`src/rtl/instruction_encoder_loader.sv`:
```
// Encodes MIPS-style instruction descriptors into 32-bit words, buffers them in a small FIFO
// and streams them into instruction memory from a programmable base address.
module instruction_encoder_loader #(
    parameter int unsigned FIFO_DEPTH = 4,
    parameter int unsigned ADDR_WIDTH = 8
) (
    input  logic                  clockMachine,
    input  logic                  resetMachine,
    input  logic                  inValid,
    output logic                  inReady,
    input  logic [2:0]            inClass,
    input  logic [4:0]            inRs,
    input  logic [4:0]            inRt,
    input  logic [4:0]            inRd,
    input  logic [5:0]            inFunct,
    input  logic [15:0]           inImmediate,
    input  logic [25:0]           inTarget,
    input  logic                  inLast,
    input  logic                  startLoad,
    input  logic [ADDR_WIDTH-1:0] baseAddress,
    input  logic                  memReady,
    output logic                  writeEnableInstructionMemory,
    output logic [ADDR_WIDTH-1:0] writeAddressInstructionMemory,
    output logic [31:0]           writeDataInstructionMemory,
    output logic                  busy,
    output logic                  loadDone,
    output logic                  errorInvalidClass
);

    localparam int unsigned PtrWidth = (FIFO_DEPTH > 1) ? $clog2(FIFO_DEPTH) : 1;
    localparam logic [PtrWidth:0] FullCount = (PtrWidth + 1)'(FIFO_DEPTH);

    typedef enum logic [1:0] {StIdle, StLoad, StDone} state_e;

    state_e                  state_q;
    logic [ADDR_WIDTH-1:0]   addr_q;
    logic                    error_q;
    logic [31:0]             fifo_data_q [FIFO_DEPTH];
    logic [FIFO_DEPTH-1:0]   fifo_last_q;
    logic [PtrWidth-1:0]     wr_ptr_q;
    logic [PtrWidth-1:0]     rd_ptr_q;
    logic [PtrWidth:0]       count_q;

    logic        fifo_full;
    logic        fifo_empty;
    logic        push;
    logic        pop;
    logic [31:0] enc_word;

    assign fifo_full  = (count_q == FullCount);
    assign fifo_empty = (count_q == '0);
    assign push       = inValid && !fifo_full;
    assign pop        = (state_q == StLoad) && !fifo_empty && memReady;

    // Class 7 falls through to the default and becomes a NOP.
    always_comb begin
        enc_word = 32'h0000_0000;
        case (inClass)
            3'd0:    enc_word = {6'b000000, inRs, inRt, inRd, 5'b00000, inFunct};
            3'd1:    enc_word = {6'b001000, inRs, inRt, inImmediate};
            3'd2:    enc_word = {6'b100011, inRs, inRt, inImmediate};
            3'd3:    enc_word = {6'b101011, inRs, inRt, inImmediate};
            3'd4:    enc_word = {6'b000010, inTarget};
            3'd5:    enc_word = {6'b000100, inRs, inRt, inImmediate};
            3'd6:    enc_word = {6'b001101, inRs, inRt, inImmediate};
            default: enc_word = 32'h0000_0000;
        endcase
    end

    always_ff @(posedge clockMachine) begin
        if (resetMachine) begin
            state_q  <= StIdle;
            addr_q   <= '0;
            error_q  <= 1'b0;
            wr_ptr_q <= '0;
            rd_ptr_q <= '0;
            count_q  <= '0;
        end else begin
            if (push) begin
                fifo_data_q[wr_ptr_q] <= enc_word;
                fifo_last_q[wr_ptr_q] <= inLast;
                wr_ptr_q              <= wr_ptr_q + 1'b1;
                if (inClass == 3'd7) begin
                    error_q <= 1'b1;
                end
            end
            if (pop) begin
                rd_ptr_q <= rd_ptr_q + 1'b1;
            end
            case ({push, pop})
                2'b10:   count_q <= count_q + 1'b1;
                2'b01:   count_q <= count_q - 1'b1;
                default: count_q <= count_q;
            endcase

            case (state_q)
                StIdle: begin
                    if (startLoad) begin
                        state_q <= StLoad;
                        addr_q  <= baseAddress;
                    end
                end
                StLoad: begin
                    if (pop) begin
                        addr_q <= addr_q + 1'b1;
                        if (fifo_last_q[rd_ptr_q]) begin
                            state_q <= StDone;
                        end
                    end
                end
                StDone:  state_q <= StIdle;
                default: state_q <= StIdle;
            endcase
        end
    end

    // Outputs decode registered state only, so they are stable for the whole cycle.
    always_comb begin
        inReady                       = !fifo_full;
        writeEnableInstructionMemory  = (state_q == StLoad) && !fifo_empty;
        writeAddressInstructionMemory = addr_q;
        writeDataInstructionMemory    = writeEnableInstructionMemory ? fifo_data_q[rd_ptr_q]
                                                                     : 32'h0000_0000;
        busy                          = (state_q == StLoad);
        loadDone                      = (state_q == StDone);
        errorInvalidClass             = error_q;
    end

endmodule
```
`config.mk`:
```
export PLATFORM = ihp-sg13g2
export DESIGN_NAME = instruction_encoder_loader
export DESIGN_NICKNAME = d
export VERILOG_FILES = /design/src/rtl/instruction_encoder_loader.sv
export SDC_FILE = /design/constraint.sdc
export NUM_CORES = 1
export LEC_CHECK = 0
export ABC_AREA = 1
export BUFFER_PORTS_ARGS = -buffer_cell sg13g2_buf_4
export CAP_MARGIN = 10
export CORE_ASPECT_RATIO = 1.2
export CORE_UTILIZATION = 35
export DETAILED_ROUTE_END_ITERATION = 6
export PLACE_DENSITY_LB_ADDON = 0.3
export SLEW_MARGIN = 5
export SYNTH_ARGS = -nofsm -noshare
export SYNTH_HDL_FRONTEND = slang
export SYNTH_SLANG_ARGS = --single-unit
```
`constraint.sdc`:
```
create_clock -name clockMachine -period 2.98 [get_ports clockMachine]
set_input_delay 0.298 -clock clockMachine [delete_from_list [all_inputs] [get_ports clockMachine]]
set_output_delay 0.298 -clock clockMachine [all_outputs]
set_load 0.02 [all_outputs]
```
# Word level (Yosys, flattened, before mapping)
# Memory sizes are Yosys's and may differ from the RTL's. A register that Yosys moved wholly into a read port is not among the register bits.
# Cells that the tools add are included.
# W data, S select, Z words.
[op_classes]
add_sub_neg = 5
n_lt_le_gt_ge = 3
n_eq_ne = 15
muxes = 20
bitwise_logic = 1
n_reduce_logical = 15
[op_table]
columns = ["cell", "n"]
rows = [
  ["$pmux W32 S7", 1],
  ["$mux W32", 1],
  ["$mux W8", 2],
  ["$pmux W8 S2", 1],
  ["$eq A3 B3 Y1 const B", 5],
  ["$mux W2", 5],
  ["$add A8 B1 Y8 const B", 1],
  ["$eq A3 B2 Y1 const B", 2],
  ["$logic_not A3 Y1", 2],
  ["$lt A2 B3 Y1 const B", 2],
  ["$pmux W3 S2", 1],
  ["$reduce_and A3 Y1", 2],
  ["$mux W1", 5],
  ["$add A2 B1 Y2 const B", 2],
  ["$bwmux W4", 1],
  ["$eq A2 B1 Y1 const B", 2],
  ["$eq A2 B2 Y1 const B", 2],
  ["$logic_and A1 B1 Y1", 4],
  ["$ne A2 B1 Y1 const B", 2],
  ["$pmux W2 S2", 1],
  ["$reduce_and A2 Y1", 2],
  ["$reduce_bool A2 Y1", 2],
  ["$add A3 B1 Y3 const B", 1],
  ["$eq A3 B1 Y1 const B", 1],
  ["8 further kinds", 9],
]
[totals]
ff_bits = 22
mem_bits_rw = 128
output_inout_bits = 45
word_cells = 67
n_memories = 1
[mem_list]
columns = ["name", "words", "width", "read_ports", "rd_ports_with_merged_regs", "write_ports", "line_no", "rtl"]
rows = [
  ["fifo_data_q", 4, 32, 1, 1, 1, "38", "logic [31:0] fifo_data_q [FIFO_DEPTH];"],
]

# Logic depth before layout (Yosys ltp)
# Gate-level depths: netlist of run 1.
[depth]
ltp_word = 6
depth_mapped = 10
mapped_depth_nobuf = 10

# Worst setup path after synthesis of run 1
# Ideal clock, no wire load.
[synth_timing]
kind = "register -> register"
startpoint = "reg count_q[0]"
endpoint = "mem fifo_data_q[0][13]"
setup_ps = 122
t_arrival_ps = 1048
required_time_ps = 2858
slack_ps = 1810
stages_incl_launch_ff = 9
n_path_buf = 1
path_cell_list = "dfrbpq_1 > nor2_2 > nand2_1 > nand2_2 > nor2_1 > inv_1 > nor3_2 > buf_2 > mux2_1"
[synth_via]
elab_chain_len = 6
[synth_rtl]
columns = ["element", "line_no", "rtl"]
rows = [
  ["start, declared", "42", "logic [PtrWidth:0] count_q;"],
  ["start signal, assigned", "91", "2'b10: count_q <= count_q + 1'b1;"],
  ["start signal, assigned", "92", "2'b01: count_q <= count_q - 1'b1;"],
  ["start signal, assigned", "93", "default: count_q <= count_q;"],
  ["$eq A3 B3 Y1", "50", "assign fifo_full = (count_q == FullCount);"],
  ["$logic_not A1 Y1", "-", ""],
  ["named net inReady", "10", "output logic inReady,"],
  ["$logic_and A1 B1 Y1", "52", "assign push = inValid && !fifo_full;"],
  ["$mux W1", "79", "if (push) begin"],
  ["$mux W1", "71", "if (resetMachine) begin"],
  ["$mux W1 (implied by the code)", "80", "fifo_data_q[wr_ptr_q] <= enc_word;"],
  ["end, declared", "38", ""],
]
# The timed path passes the listed nets, and every way through them passes these cells.

==> impl_metrics.ini, run 1 <==
[run_status]
status = complete, but fails checks
violations = fanout limit

[grt]
gr-usage-all-layers_pct = 7.25
antenna_found_initial = 0
metal4_usage_pct = 0
grt.metal3_usage_pct = 11.3
grt_pass1_vias = 6641
grt_pass1_wl_mm = 44.7
grt_max_degree = 17
gr-usage-metal2_pct = 18.4
busiest_layer = Metal2
grt-ovfl-total = 0

[clock_tree]
clock_latency_ns = 0.37
holdBufCountCts = 0
post_cts_resize_count = 0
postCtsSetupBuffers = 0
root_buffer = buf_8
cts_buffers = 49
clock-sinks = 148
clkTransAtPathRegs_ns = 0.03
cts_buffer_depth = 3
cts_max_level = 5
cts_tree = done

[synth]
synthTopCellsByArea = dfrbpq_1, a21oi_1, o21ai_1
synthDistinctLibCells = 31
synth_cells = 846
post-synth-top-area-fraction_pct = 53.6
ys_warn_count = 1
syn_area_per_cell_sq_um = 16.0
synth_ff_type = dfrbpq_1
ys_ff_latch = 148
synth_area_sq_um = 13500
seq_area_frac_synth_pct = 53.6
yosysTopAreaCell = dfrbpq_1

[route]
drt-metal2-wl_mm = 16.2
firstDrtPassIters = 4
vias = 6515
wl_mm = 29.1
wl_per_cell_um = 24.2
metal4WireLength_um = 366
vias_per_cell = 5.43
wl_metal3_mm = 12.5
remaining_drc_errors = 0
dr.first_iter.drc_count = 287
detail-route-antenna-nets = 0

[sta]
relSlewSlack_pct = 86.0
fanout_violations = 1
drv_slew = 0
finalHoldViolations = 0
tightest_slew_ns = 0.351
holdWs_ns = 0.112
setup_violations = 0
fmax_mhz = 468
rsz0062_at_grt = no
fin_crit_ns = 2.14
finClkSkew_ns = 0.00575
period_share_pct = 71.8
setup_tns_ns = 0

[critical_path]
crit_required_ns = 2.68
critPathKind = flop to output pin
critical-path-slowest-cell = dfrbpq_1
critPathArrivalTime_ns = 1.84
cpMostUsedCell = buf_1
end_kind = output pin
crit_path_max_fanout = 8
cpPeakStageDelay_ns = 0.27
startpoint_type = flop
crit_path_cell_trace = inv_1, buf_1, buf_1, buf_1, buf_1, a21oi_1, o21ai_1, a21oi_1, buf_4

[cells_and_area]
final_cells = 1199
fin_nets = 1269
stdcell_area_sq_um = 17900
area_growth_pct = 32.6
drive_gt1_share_pct = 15.6
num_antenna_cells = 0
utilization_pct = 47.3

[pwr]
powerDensity_nw_per_um2 = 376
vdd_drop_max_uv = 4540
power.leakage_uw = 1.36

[place]
place_area_sq_um = 16400
place.detailed.hpwl_mm = 22.9
gp_congestion = 0.508
port_buffers = 123
dp.cells = 1138

[floorplan]
rows = 56
io_pins = 125
dieWidth_um = 214
die-area_sq_um = 53700
core_sq_um = 37900
dieHeight_um = 250
start_util_pct = 35.7
taps = 0

[hold_path]
hold_class = input pin to flop

[job]
drv_cap = 0
-- flip-flops by register name, indices dropped and copies added, names as in the netlist, named ones only --
register	flops
writeAddressInstructionMemory	8
wr_ptr_q	2
fifo_last_q	4
count_q	3
errorInvalidClass	1
fifo_data_q	124
rd_ptr_q	2
state_q	2
-- Yosys cell counts (2+ instances only) --
cell type / number
buf_1: 28
nand4_1: 2
nor2_1: 85
a22oi_1: 26
nand3_1: 21
o21ai_1: 103
nor2_2: 2
nor3_1: 13
and3_1: 2
nand2_1: 59
buf_2: 15
nand2_2: 3
nand2b_1: 34
nor2b_1: 2
inv_1: 82
nor3_2: 4
a21oi_1: 157
mux2_1: 34
a21oi_2: 2
dfrbpq_1: 148
buf_4: 9
nor2b_2: 2
buf_8: 5
-- worst paths after layout --
kind,start,end,slack (ns),depth (start not counted)
max,flop,writeDataInstructionMemory[18],0.84,9
max reg2reg,count_q[0]$_SDFFE_PP0P_,fifo_data_q[2][10]$_DFFE_PP_,1.22,11
min reg2reg,fifo_data_q[2][1]$_DFFE_PP_,fifo_data_q[2][1]$_DFFE_PP_,0.30,2
min,resetMachine,writeAddressInstructionMemory[1]$_SDFFE_PP0P_,0.11,2
-- layout make-up --
cell class / instances / area (sq um)
inverter: 84 / 464
timing repair buffer: 202 / 2360
fill: 2254 / 20000
sequential: 148 / 7250
multi-input combinational: 555 / 5210
clock buffer: 49 / 1500
tie: 149 / 1080
clock inverter: 12 / 65.3
-- power breakdown --
group          total, uW  switching (uW)  internal [uW]
registers           3590             166           3420
logic                847             447            400
clock network       2320             712           1600
-- cell families after synthesis --
group | Yosys count | synth area share, %
AO/OA/AOI/OAI | 288 | 19.7
AND/OR/NAND/NOR | 231 | 14.0
flip-flops | 148 | 53.6
buffers and inverters | 141 | 7.78
multiplexers | 34 | 4.56
XOR/XNOR | 2 | 0.215
other | 2 | 0.107
-- through the flow --
step | setup WS, ns | power (uW)
floorplan | 1.81 | 4140
global placement | 1.18 | 4420
detailed placement | 1.15 | 4450
CTS | 0.793 | 6770
global route | 0.618 | 7020
finish | 0.842 | 6750
-- worst max-delay path: cells and delay by family (launching register included) --
kind	cells	cell delay, ns
buffers and inverters	6	0.93
DFF	1	0.27
AOI/OAI and AO/OA	3	0.27
-- metal layers --
metal   vias up  share of wire [%]
Metal1     3511                  -
Metal2     2908                 56
Metal3       90                 43
Metal4        6                1.3
Metal5        -              0.038
-- cell usage in the layout (no fill, tap or decap), drive strengths merged, types with 2 or more instances in the layout --
| cell type | n |
|---|---|
| a21oi | 159 |
| a22oi | 26 |
| and3 | 2 |
| buf | 251 |
| dfrbpq | 148 |
| inv | 96 |
| mux2 | 34 |
| nand2 | 62 |
| nand2b | 34 |
| nand3 | 21 |
| nand4 | 2 |
| nor2 | 87 |
| nor2b | 4 |
| nor3 | 17 |
| o21ai | 103 |
| tiehi | 148 |
No activity file was read; power rests on OpenSTA's default activity.
==> inputs of run 2 (changes only) <==
Settings changed: ABC_AREA 1 to 0.
Clock period 2.98 ns to 1.75 ns, I/O delays scaled along.
==> impl_metrics.ini, run 2 <==
[place]
place_area_sq_um = 16500
place.detailed.hpwl_mm = 22.0
port_buffers = 123
gp_congestion = 0.520
place_ws_ns = 0.224

[synth]
synthDistinctLibCells = 39
ys_ff_latch = 148
synth_cells = 640
seq_area_frac_synth_pct = 51.9
synthTopCellsByCount = dfrbpq_1, mux2_1, o21ai_1
synth_ff_type = dfrbpq_1
syn_area_per_cell_sq_um = 21.8
synth_area_sq_um = 14000
ys_warn_count = 1
post-synth-top-area-fraction_pct = 51.9
yosysTopAreaCell = dfrbpq_1
synthMostInstantiatedCell = dfrbpq_1
synthTopCellsByArea = dfrbpq_1, mux2_1, mux4_1

[critical_path]
crit_path_max_fanout = 8
crit_family = buffers and inverters
critPathKind = flop to output pin
crit_end = writeDataInstructionMemory[2]
cpPeakStageDelay_ns = 0.30
startpoint_type = flop
crit_path_cell_trace = buf_2, mux4_1, and2_1, buf_4
critical-path-slowest-cell = dfrbpq_2
reg2reg_setup_slack_ns = 0.24
cp.depth = 4
crit_required_ns = 1.57
r2r-start = count_q[0]$_SDFFE_PP0P_
end_kind = output pin
r2r_end = fifo_data_q[2][23]$_DFFE_PP_
reg2reg_depth = 6
path_buf_inv = 2
critPathArrivalTime_ns = 1.40

[grt]
antenna_found_initial = 0
grt_pass1_vias = 5946
grt_max_degree = 17
grt-ovfl-total = 0
grt_pass1_wl_mm = 42.7
gr-usage-all-layers_pct = 6.82

[sta]
tightest_slew_ns = 0.445
finalHoldViolations = 0
period_share_pct = 90.0
relSlewSlack_pct = 82.2
drv_slew = 0
fin_crit_ns = 1.57
finClkSkew_ns = 0.00328
setup_violations = 0
final.setup.worst_slack_ns = 0.176
rsz0062_at_grt = no
fanout_violations = 1
setup_tns_ns = 0
fmax_mhz = 635

[clock_tree]
cts_tree = done
cts_buffer_depth = 3
clock_latency_ns = 0.37
postCtsSetupBuffers = 0
clkTransAtPathRegs_ns = 0.03
cts_buffers = 49
root_buffer = buf_8
clock-sinks = 148
cts_max_level = 5

[hold_path]
hold_class = input pin to flop

[floorplan]
dieHeight_um = 254
rows = 57
die-area_sq_um = 55100
core_sq_um = 39200
taps = 0
io_pins = 125
dieWidth_um = 217
start_util_pct = 35.6

[route]
vias_per_cell = 5.67
wl_mm = 28.0
wl_per_cell_um = 28.5
firstDrtPassIters = 4
vias = 5578
wl_metal3_mm = 11.9
metal4WireLength_um = 286
remaining_drc_errors = 0
dr.first_iter.drc_count = 266
detail-route-antenna-nets = 0
drt-metal2-wl_mm = 15.8

[cells_and_area]
largest-register = fifo_data_q
final_common_cell = tiehi
multiInputGateArea_sq_um = 5710
stdcell_area_sq_um = 18200
num_antenna_cells = 0
seq_area_sq_um = 7250
largest_register_ffs = 124
area_growth_pct = 30.1
drive_gt1_share_pct = 22.2
mostFrequentLayoutCells = tiehi, dfrbpq_1, buf_4
fin_nets = 1053
num-fill-cells = 2243
utilization_pct = 46.3

[run_status]
violations = fanout limit
status = complete, but fails checks

[pwr]
powerDensity_nw_per_um2 = 623
power.leakage_uw = 1.45
power_uw = 11300
vdd_drop_max_uv = 6900

[job]
drv_cap = 0
-- run 2: cell count changes in the layout (fill, tap and decap cells not counted), sizes merged, moves of 33 or more --
cell,previous run,this run
a21oi,159,30
mux2,34,101
inv,96,37
nor2,87,30
o21ai,103,54
and2,1,34
-- run 2: logic make-up (layout without fill, tap and decap cells) --
family / count (synthesis) / in the layout / synth area share, %
xor+xnor: 6 / 6 / 0.624
compound gates: 120 / 120 / 8.85
buf+inv: 82 / 278 / 7.07
mux: 133 / 133 / 22.0
flops: 148 / 148 / 51.9
other cells: 2 / 149 / 0.104
simple gates: 149 / 149 / 9.44
-- run 2: cell type report --
| type | count | area share [%] |
|---|---|---|
| inverters | 25 | 0.749 |
| tie cells | 149 | 5.95 |
| flip-flops and latches | 148 | 39.9 |
| multi-input cells | 408 | 31.4 |
| clock buffers | 49 | 8.28 |
| clock inverters | 12 | 0.360 |
| repair buffers | 192 | 13.3 |
-- run 2: worst register-to-register path: stages, from the launching register on --
cell and delay (ns):
dfrbpq_1 0.23, nand2b_2 0.15, o21ai_1 0.29, or4_2 0.27, buf_2 0.16, buf_8 0.12
mux2_1 0.17
-- run 2: repair_timing --
item,4_1_cts,5_1_grt
gates cloned,0,0
endpoints found under the setup margin,2,8
hold buffers,2,1
resized for setup,1,1
endpoints found under the hold margin,3,2
-- run 2: where the power goes --
| group | switching (uW) | internal (uW) | total (uW) |
|---|---|---|---|
| clock | 1190 | 2730 | 3920 |
| sequential | 305 | 5710 | 6010 |
| combinational | 555 | 828 | 1380 |
| total | 2050 | 9260 | 11300 |
-- run 2: worst min-delay path by stage --
stage	start	end	slack, ns	cells after the start
final	memReady	writeAddressInstructionMemory[1]$_SDFFE_PP0P_	0.02	3
after CTS	memReady	writeAddressInstructionMemory[1]$_SDFFE_PP0P_	0.00007	3
after global placement	fifo_data_q[0][6]$_DFFE_PP_	fifo_data_q[0][6]$_DFFE_PP_	0.27	2
after floorplan	fifo_data_q[2][10]$_DFFE_PP_	fifo_data_q[2][10]$_DFFE_PP_	0.26	2
after detailed placement	fifo_data_q[0][6]$_DFFE_PP_	fifo_data_q[0][6]$_DFFE_PP_	0.28	2
after global routing	memReady	writeAddressInstructionMemory[1]$_SDFFE_PP0P_	0.007	3
-- run 2: metrics by stage --
stage / std cells / hold WS [ns]
after floorplan: 787 / 0.262
final: 983 / 0.0168
after global placement: 919 / 0.272
after CTS: 982 / 0.0000675
after global routing: 983 / 0.00672
after detailed placement: 919 / 0.277
-- run 2: layer usage --
layer / track usage (%) / share of wire (%)
Metal3: 10.4 / 42
Metal2: 17.6 / 56
Metal4: 0 / 1.0
Metal5: 0 / 0.082
==> inputs of run 3 (changes only) <==
Settings changed: BUFFER_PORTS_ARGS -buffer_cell sg13g2_buf_4 to -buffer_cell sg13g2_buf_2, RECOVER_POWER set to 100, SLEW_MARGIN 5 to 15.
==> impl_metrics.ini, run 3 (synthesis gave the netlist of run 2 again) <==
[floorplan]
dieHeight_um = 254
start_util_pct = 35.6
dieWidth_um = 217
io_pins = 125
die-area_sq_um = 55100
core_sq_um = 39200
taps = 0
rows = 57

[route]
wl_mm = 27.7
dr.first_iter.drc_count = 233
vias = 5492
remaining_drc_errors = 0
vias_per_cell = 5.61
drt-metal2-wl_mm = 15.8
wl_metal3_mm = 11.6
metal4WireLength_um = 409
dr.max_layer_used = Metal4
detail-route-antenna-nets = 0
firstDrtPassIters = 4
wl_per_cell_um = 28.3

[cells_and_area]
final_common_cell = tiehi
drive_gt1_share_pct = 17.0
area_growth_pct = 24.6
largest_register_ffs = 124
fin_nets = 1049
num_antenna_cells = 0
stdcell_area_sq_um = 17400
final_cells = 979
mostFrequentLayoutCells = tiehi, dfrbpq_1, mux2_1
largest-register = fifo_data_q

[clock_tree]
cts_max_level = 5
clock_latency_ns = 0.37
cts_tree = done
clkTransAtPathRegs_ns = 0.02
root_buffer = buf_8
clock-sinks = 148
cts_buffer_depth = 3
cts_buffers = 49

[critical_path]
reg2reg_setup_slack_ns = 0.15
critPathArrivalTime_ns = 1.85
end_kind = flop
r2r_end = fifo_data_q[2][17]$_DFFE_PP_
crit_required_ns = 2.00
crit_path_max_fanout = 8
critPathKind = flop to flop
r2r-start = count_q[0]$_SDFFE_PP0P_
reg2reg_depth = 5
startpoint_type = flop

[sta]
rsz0062_at_grt = no
fmax_mhz = 626
fanout_violations = 1
period_share_pct = 91.3
holdWs_ns = 0.0230
drv_slew = 0
finalHoldViolations = 0
setup_tns_ns = 0
tightest_slew_ns = 0.443
relSlewSlack_pct = 82.3
finClkSkew_ns = 0.00695
fin_crit_ns = 1.60
setup_violations = 0

[grt]
grt_max_degree = 17
grt-ovfl-total = 0
gr-usage-all-layers_pct = 6.81
grt_pass1_wl_mm = 42.3
grt_pass1_vias = 5962
antenna_found_initial = 0

[place]
place.detailed.hpwl_mm = 21.7
gp_congestion = 0.520
dp.cells = 916
port_buffers = 123
place_area_sq_um = 15900

[pwr]
power_uw = 11200
powerDensity_nw_per_um2 = 644
power.leakage_uw = 1.47
vdd_drop_max_uv = 9160

[hold_path]
hp-start = startLoad
hold_path_end = state_q[1]$_SDFFE_PP0P_
hold_class = input pin to flop
holdPathStages = 4

[run_status]
status = complete, but fails checks
violations = fanout limit

[job]
drv_cap = 0
[run 3: cell types whose count changed in the layout (fill, tap and decap cells not counted), sizes merged]
cell	change
buf	-3
dlygate4sd3	-1
[run 3: metrics by stage]
step	worst slack (ns)	utilization [%]
5_1_grt	0.0233	44.4
3_5_place_dp	0.221	40.5
2_1_floorplan	0.558	-
6_report	0.152	44.4
3_3_place_gp	0.292	40.5
4_1_cts	0.0309	44.6
[run 3: cell type report]
cell class | instances | area, sq um
Clock inverter | 12 | 65.3
Sequential cell | 148 | 7250
Multi-Input combinational cell | 408 | 5700
Tie cell | 149 | 1080
Clock buffer | 49 | 1500
Inverter | 25 | 136
Fill cell | 2344 | 21800
Timing Repair Buffer | 188 | 1660
[run 3: routing by layer]
layer	track usage [%]	vias up
Metal4	0	0
Metal5	0	-
Metal1	-	2965
Metal2	17.8	2484
Metal3	10.2	43
[run 3: worst max path at each step]
stage,startpoint,endpoint,slack [ns]
2_1_floorplan,count_q[0]$_SDFFE_PP0P_,fifo_data_q[3][0]$_DFFE_PP_,0.56
3_3_place_gp,count_q[0]$_SDFFE_PP0P_,fifo_data_q[2][6]$_DFFE_PP_,0.29
3_5_place_dp,count_q[0]$_SDFFE_PP0P_,fifo_data_q[2][8]$_DFFE_PP_,0.22
4_1_cts,state_q[0]$_SDFFE_PP0P_,writeDataInstructionMemory[7],0.03
5_1_grt,state_q[0]$_SDFFE_PP0P_,writeDataInstructionMemory[21],0.02
6_report,count_q[0]$_SDFFE_PP0P_,fifo_data_q[2][17]$_DFFE_PP_,0.15
[run 3: critical path, stage by stage (launching register included)]
cell	delay, ns
dfrbpq_1	0.23
nand2b_2	0.14
o21ai_1	0.31
or4_2	0.29
buf_1	0.28
mux2_1	0.23
[run 3: repair_timing]
item | 4_1_cts | 5_1_grt
hold endpoints to repair | 2 | 0
hold buffers | 2 | 0
setup endpoints to repair | 0 | 10
setup buffers | 0 | 0
gates resized for setup | 0 | 3
[run 3: power breakdown]
group	switching (uW)	internal, uW	total (uW)
registers	305	5710	6010
logic	536	745	1280
clock network	1190	2730	3920
total	2030	9180	11200
